--- src/rtl/rtype_exec.sv ---
// RV32 R-type executor: 4-cycle IDLE/DECODE/EXEC/WB FSM with a 32x32 register file.
// Optional M-extension multiplies: define RTYPE_EXEC_MEXT_EN.
module rtype_exec #(
  parameter int XLEN = 32
) (
  input  logic            clk,
  input  logic            rst,
  input  logic            instr_valid,
  input  logic [31:0]     instr,
  output logic            instr_ready,
  input  logic            dbg_we,
  input  logic [4:0]      dbg_addr,
  input  logic [XLEN-1:0] dbg_wdata,
  output logic [XLEN-1:0] op1,
  output logic [XLEN-1:0] op2,
  output logic [XLEN-1:0] res,
  output logic [4:0]      wrt,
  output logic            done,
  output logic            illegal
);

  typedef enum logic [1:0] {
    IDLE   = 2'd0,
    DECODE = 2'd1,
    EXEC   = 2'd2,
    WB     = 2'd3
  } state_e;

  state_e state_q, state_d;

  logic [31:0]     instr_q;
  logic [XLEN-1:0] op1_q, op2_q, res_q;
  logic [4:0]      wrt_q;
  logic            done_q, illegal_q;
  logic [XLEN-1:0] rf_q [32];

  logic [6:0]      f7;
  logic [2:0]      f3;
  logic [4:0]      rs1, rs2, shamt;
  logic            legal;
  logic [XLEN-1:0] rs1_v, rs2_v, alu;

  assign f7    = instr_q[31:25];
  assign f3    = instr_q[14:12];
  assign rs1   = instr_q[19:15];
  assign rs2   = instr_q[24:20];
  assign shamt = op2_q[4:0];

  assign rs1_v = (rs1 == 5'd0) ? '0 : rf_q[rs1];
  assign rs2_v = (rs2 == 5'd0) ? '0 : rf_q[rs2];

`ifdef RTYPE_EXEC_MEXT_EN
  logic [2*XLEN-1:0] a_s, a_u, b_s, b_u;
  logic [2*XLEN-1:0] mul_ss, mul_su, mul_uu;

  assign a_s = {{XLEN{op1_q[XLEN-1]}}, op1_q};
  assign a_u = {{XLEN{1'b0}}, op1_q};
  assign b_s = {{XLEN{op2_q[XLEN-1]}}, op2_q};
  assign b_u = {{XLEN{1'b0}}, op2_q};

  // Modular 2*XLEN products of extended operands give every high half.
  assign mul_ss = a_s * b_s;
  assign mul_su = a_s * b_u;
  assign mul_uu = a_u * b_u;
`endif

  // Legality of the latched encoding, evaluated while in DECODE.
  always_comb begin
    legal = 1'b0;
    if (instr_q[6:0] == 7'b0110011) begin
      unique case (1'b1)
        (f7 == 7'b0000000): legal = 1'b1;
        (f7 == 7'b0100000): legal = (f3 == 3'b000) || (f3 == 3'b101);
`ifdef RTYPE_EXEC_MEXT_EN
        (f7 == 7'b0000001): legal = ~f3[2];
`endif
        default:            legal = 1'b0;
      endcase
    end
  end

  // ALU result from the registered operands.
  always_comb begin
    alu = '0;
    unique case ({f7, f3})
      10'b0000000_000: alu = op1_q + op2_q;
      10'b0100000_000: alu = op1_q - op2_q;
      10'b0000000_001: alu = op1_q << shamt;
      10'b0000000_010: alu = {{(XLEN-1){1'b0}},
                              $signed(op1_q) < $signed(op2_q)};
      10'b0000000_011: alu = {{(XLEN-1){1'b0}}, op1_q < op2_q};
      10'b0000000_100: alu = op1_q ^ op2_q;
      10'b0000000_101: alu = op1_q >> shamt;
      10'b0100000_101: alu = $unsigned($signed(op1_q) >>> shamt);
      10'b0000000_110: alu = op1_q | op2_q;
      10'b0000000_111: alu = op1_q & op2_q;
`ifdef RTYPE_EXEC_MEXT_EN
      10'b0000001_000: alu = mul_ss[XLEN-1:0];
      10'b0000001_001: alu = mul_ss[2*XLEN-1:XLEN];
      10'b0000001_010: alu = mul_su[2*XLEN-1:XLEN];
      10'b0000001_011: alu = mul_uu[2*XLEN-1:XLEN];
`endif
      default:         alu = '0;
    endcase
  end

  // Next-state logic; rejected encodings drop straight back to IDLE.
  always_comb begin
    state_d = state_q;
    unique case (state_q)
      IDLE:    if (instr_valid) state_d = DECODE;
      DECODE:  state_d = legal ? EXEC : IDLE;
      EXEC:    state_d = WB;
      WB:      state_d = IDLE;
      default: state_d = IDLE;
    endcase
  end

  // FSM, instruction latch, operand/result registers and status pulses.
  always_ff @(posedge clk) begin
    if (rst) begin
      state_q   <= IDLE;
      instr_q   <= '0;
      op1_q     <= '0;
      op2_q     <= '0;
      res_q     <= '0;
      wrt_q     <= '0;
      done_q    <= 1'b0;
      illegal_q <= 1'b0;
    end else begin
      state_q   <= state_d;
      done_q    <= (state_q == WB);
      illegal_q <= (state_q == DECODE) && !legal;
      if (state_q == IDLE && instr_valid) begin
        instr_q <= instr;
      end
      if (state_q == DECODE && legal) begin
        op1_q <= rs1_v;
        op2_q <= rs2_v;
        wrt_q <= instr_q[11:7];
      end
      if (state_q == EXEC) begin
        res_q <= alu;
      end
    end
  end

  // Register file: debug preload only in IDLE, writeback in WB, x0 stays zero.
  always_ff @(posedge clk) begin
    if (rst) begin
      for (int i = 0; i < 32; i++) begin
        rf_q[i] <= '0;
      end
    end else if (state_q == WB) begin
      if (wrt_q != 5'd0) rf_q[wrt_q] <= res_q;
    end else if (state_q == IDLE && dbg_we) begin
      if (dbg_addr != 5'd0) rf_q[dbg_addr] <= dbg_wdata;
    end
  end

  assign instr_ready = (state_q == IDLE);
  assign op1         = op1_q;
  assign op2         = op2_q;
  assign res         = res_q;
  assign wrt         = wrt_q;
  assign done        = done_q;
  assign illegal     = illegal_q;

endmodule

--- config.mk ---
export PLATFORM = asap7
export DESIGN_NAME = rtype_exec
export DESIGN_NICKNAME = d
export VERILOG_FILES = /design/src/rtl/rtype_exec.sv
export SDC_FILE = /design/constraint.sdc
export NUM_CORES = 2
export LEC_CHECK = 0
export BUFFER_PORTS_ARGS = -buffer_cell BUFx2_ASAP7_75t_R
export CAP_MARGIN = 20
export CORE_AREA = 0.5 0.5 44 44.2
export CORNER = BC
export DETAILED_ROUTE_END_ITERATION = 8
export DIE_AREA = 0 0 44.5 44.7
export GPL_TIMING_DRIVEN = 0
export PLACE_DENSITY = 0.85
export SLEW_MARGIN = 20
export SYNTH_ARGS = -nofsm -noshare
export SYNTH_HDL_FRONTEND = slang
export SYNTH_SLANG_ARGS = --single-unit
--- constraint.sdc ---
# times in ps, capacitances in fF
create_clock -name clk -period 780 [get_ports clk]
set_input_delay 156 -clock clk [delete_from_list [all_inputs] [get_ports clk]]
set_output_delay 156 -clock clk [all_outputs]
set_load 2 [all_outputs]
; Word level (Yosys, flattened, before mapping)
; Memory sizes are Yosys's and may differ from the RTL's. A register that Yosys moved wholly into a read port is not among the register bits.
; Cells that the tools add are included.
; Widths: inputs -> output; s select.
[word_totals]
regBits = 137
ramBits = 1024
input_bits = 73
output_inout_bits = 104
wordCells = 80
n_memories = 1
[memory_table]
columns = memory, depth, word_bits, read_ports, rd_clocked_by_memory_dff, wr, line
row1 = rf_q, 32, 32, 2, 2, 32, 35  ; logic [XLEN-1:0] rf_q [32];
[classes]
addsub = 2
order_cmp = 2
n_eq_ne = 16
n_shift = 3
mux = 29
bitwise = 3
n_reduce_logical = 16
[op_table]
columns = op, n
row1 = $pmux 32 s10, 1
row2 = $mux 32, 4
row3 = $lt 32x32->1, 2
row4 = $reduce_or 32->1, 2
row5 = $eq 10x3->1 const B, 4
row6 = $add 32x32->32, 1
row7 = $and 32x32->32, 1
row8 = $or 32x32->32, 1
row9 = $shl 32x5->32, 1
row10 = $shr 32x5->32, 1
row11 = $sshr 32x5->32, 1
row12 = $sub 32x32->32, 1
row13 = $xor 32x32->32, 1
row14 = $mux 5, 6
row15 = $eq 10x2->1 const B, 2
row16 = $eq 10x9->1 const B, 2
row17 = $eq 7x6->1 const B, 2
row18 = $mux 1, 14
row19 = $eq 10x1->1 const B, 1
row20 = $logic_not 10->1, 1
row21 = $logic_not 5->1, 2
row22 = $reduce_bool 5->1, 2
row23 = $pmux 2 s4, 1
row24 = $logic_not 7->1, 1
row25 = other kinds (11), 16

; Longest topological paths before layout
[depth]
depth_word = 8
ltp_mapped = 16
mapped_depth_nobuf = 11

; Least setup slack after synthesis
; OpenSTA, ideal clock, no wires.
[synth_path]
path_type = input to register
start = input port rst
end = memory rf_q[13][14]
setup_ps = 13.8
arrival_ps = 367.0
required_time_ps = 766.2
path_slack_ps = 399.2
cell_stages = 11
path_buffers = 6
cell_sequence = BUFx2 -> INVx2 -> AND4x2 -> BUFx3 -> BUFx3 -> BUFx3 -> NAND2x1 -> OA21x2 -> BUFx2 -> BUFx2 -> OAI21x1
[synth_rtl]
columns = element, line
row1 = "start, declared", 7  ; input logic rst,
row2 = "end, declared", 35

; Worst setup path in the final report
[layout_path]
start = register op2_q[3], in the netlist op2[3]
end = output port op2[3]
[layout_rtl]
columns = element, line
row1 = "start, declared", 32  ; logic [XLEN-1:0] op1_q, op2_q, res_q;
row2 = "start signal, assigned", 139  ; op2_q <= rs2_v;
row3 = "end, declared", 15  ; output logic [XLEN-1:0] op2,
; No word-level cell between the ends.

==> flow_summary.toml <==
[worst_setup_path]
crit_type = "flop to output port"
slowest_delay_ps = 52
crit_end = "op2[3]"
startpoint_type = "flop"
crit_path_start = "op2[3]"
crit_path_frequent_cell = "BUFx2"
cp-end-kind = "output port"
rr_endpoint = "res[28]"
cp.arrival_ps = 298
crit_required_ps = 624
crit_slowest_cell = "DFFHQNx1"
worstPathMaxFanout = 10
r2r_start = "op2[0]"
cp_cell_sequence = "INVx1, BUFx2, BUFx2, BUFx2, BUFx2"
regToRegSetupSlack_ps = 361
reg2regPathDepth = 15

[global_route]
grt_max_degree = 26
grt_util_all_layers = 0.278
grt_pass1_vias = 87700
grt_pass1_wl_um = 63800
overflow = 0

[clock_tree]
cts_tree = "done"
cts.sinks = 1139
clock_latency_ps = 89
cts-htree-levels = 2
clk_pin_slew_ps = 18
cts_buffers = 59
clockRootBuffer = "BUFx16f"
clock_path_buffers = 3
cts.repair.resized = 0
ctsHoldBuffers = 0
postCtsSetupBuffers = 0

[yosys]
synth_fa_ha_area_frac = 0.00357
synth-simple-area-share = 0.258
yosysWarnings = 1
synthXorXnorAreaFrac = 0.0113
syn_nets = 9446
synthArstFlopShare = 0
synth_seq_area_share = 0.300
synth_area_sq_um = 1110
synth_cell_types = 54
synth_cells = 9371
ys.flop_type = "DFFHQNx1"
synth_top_area_share = 0.300
synth_compound_area_frac = 0.331
synth_seq_cells = 1139
synth_largest_area_cell = "DFFHQNx1"
synth_comb_area_leader = "compound AO/OA/AOI/OAI gates"
syn-mean-instance-area_sq_um = 0.118
synth_area_leaders = "DFFHQNx1 (30%), OA211x2 (12%), OR3x1 (12%)"

[sta]
rsz0062_at_grt = "false"
worst_pin_slew_ps = 99.8
fin_crit_ps = 454
skew_ps = 12.4
hold_viol_final = 0
slew_headroom = 0.688
final_max_slew_viol_count = 0
fmax_mhz = 2200
finalSetupTns_ps = 0
min_period_over_period = 0.582
setup_viol = 0

[routing]
drc = 0
drt_iter0_drc = 4669
drt_wl_total_um = 48800
antenna_left = 0
wl_per_cell_um = 4.85
dr.pass1.iters = 7
viasPerCell = 10.8
vias = 109000

[power]
leakagePower_nw = 830
fin_total_pwr_w = 0.00526
ir_drop_uv = 4370
power_density_nw_per_um2 = 4510

[floorplanning]
die_w_um = 44.5
dieArea_sq_um = 1990
start_util = 0.587
chipHeight_um = 44.7
core_area_sq_um = 1890
pin_count = 177
num_rows = 161

[finish]
antenna_cells = 0
nets = 9681
drive_gt1_frac = 0.332
area_growth_pct = 5.34

[placement]
gp_congestion = 0.895
io_buffers = 174
hpwlAfterDp_um = 38200

[run]
drv_cap = 0

[worst_hold_path]
min_path_type = "flop to flop"
min_path_cells = 2

[status]
run_status = "complete, no violations"
per-layer routing:
layer | wire length, um | part of all wire | vias up | GRT usage
M3 | 19500 | 0.40 | 15800 | 0.486
M7 | 131 | 0.0027 | - | 0.00283
M1 | - | - | 33500 | -
M6 | 928 | 0.019 | 85 | 0.0102
M2 | 10600 | 0.22 | 54000 | 0.496
M5 | 6240 | 0.13 | 838 | 0.202
M4 | 11300 | 0.23 | 4244 | 0.200
worst max-delay path: cells and delay by family, from the launching register on:
family	cells	cell delay (ps)
buf+inv	5	157
flops	1	52
cell families after synthesis:
group | count (synthesis)
AOI/OAI and AO/OA | 3234
xor gates and xnor gates | 77
adders and majority gates | 29
buffers and inverters | 1650
DFF | 1139
and+or+nand+nor | 3242
placed cells by master, fill, tap and decap left out, drive strengths merged, types with 229 or more instances in the layout:
master,n
OA21,229
AND2,257
INV,612
OR3,1497
BUF,1318
OAI21,1044
AO21,540
DFFHQN,1139
OA211,1152
NAND2,936
worst min path at each step:
stage	slack, ps	startpoint	to
after global placement	43	rf_q[24][20]	rf_q[24][20]
after CTS	43	rf_q[7][6]	rf_q[7][6]
after detailed placement	43	rf_q[11][1]	rf_q[11][1]
after floorplan	41	res[8]	res[8]
after global routing	44	rf_q[19][12]	rf_q[19][12]
final	43	rf_q[19][5]	rf_q[19][5]
registers in the layout (all words and copies together) (netlist names), named ones only:
signal and cells:
illegal 1, res 32, op1 32, state_q 2, wrt 5, rf_q 992, done 1, op2 32
instr_q 32
report_power, final:
group          internal (W)  switching [W]  total [W]
Combinational      0.000315       0.000611   0.000927
Sequential          0.00221     0.00000837    0.00222
Clock               0.00125       0.000871    0.00212
Total               0.00377        0.00149    0.00526
cells in the mapped netlist (all sizes together), types with 22 or more instances:
cell and count:
OR4 25, AOI21 22, AND4 24, AND2 257, XOR2 24, AO21 540
OA211 1152, AND3 168, INV 595, AO221 27, OR2 87, NOR2 217
BUF 1055, OR3 1497, OAI21 1044, MAJ 27, AO22 29, XNOR2 53
OAI22 78, NAND2 936, OA21 229, DFFHQN 1139, AO32 31
cell type report:
class	instances	area, sq um
tap	403	11.8
sequential	1139	332
inverter	595	26.1
buffer	1055	79.7
clock inverter	20	2.81
timing repair buffer	174	12.7
multi-input combinational	6582	670
clock buffer	89	31.9
fill	9520	720
through the flow:
stage	cells	setup WS (ps)	util	cell area, sq um	hold WS (ps)
2_1_floorplan	9371	399	-	1110	41.4
3_3_place_gp	9948	315	0.600	1130	42.6
3_5_place_dp	9948	314	0.600	1130	42.6
4_1_cts	10100	326	0.618	1170	43.2
5_1_grt	10100	328	0.618	1170	43.9
6_report	10100	326	0.618	1170	43.0
(Power assumes the default switching activity.)
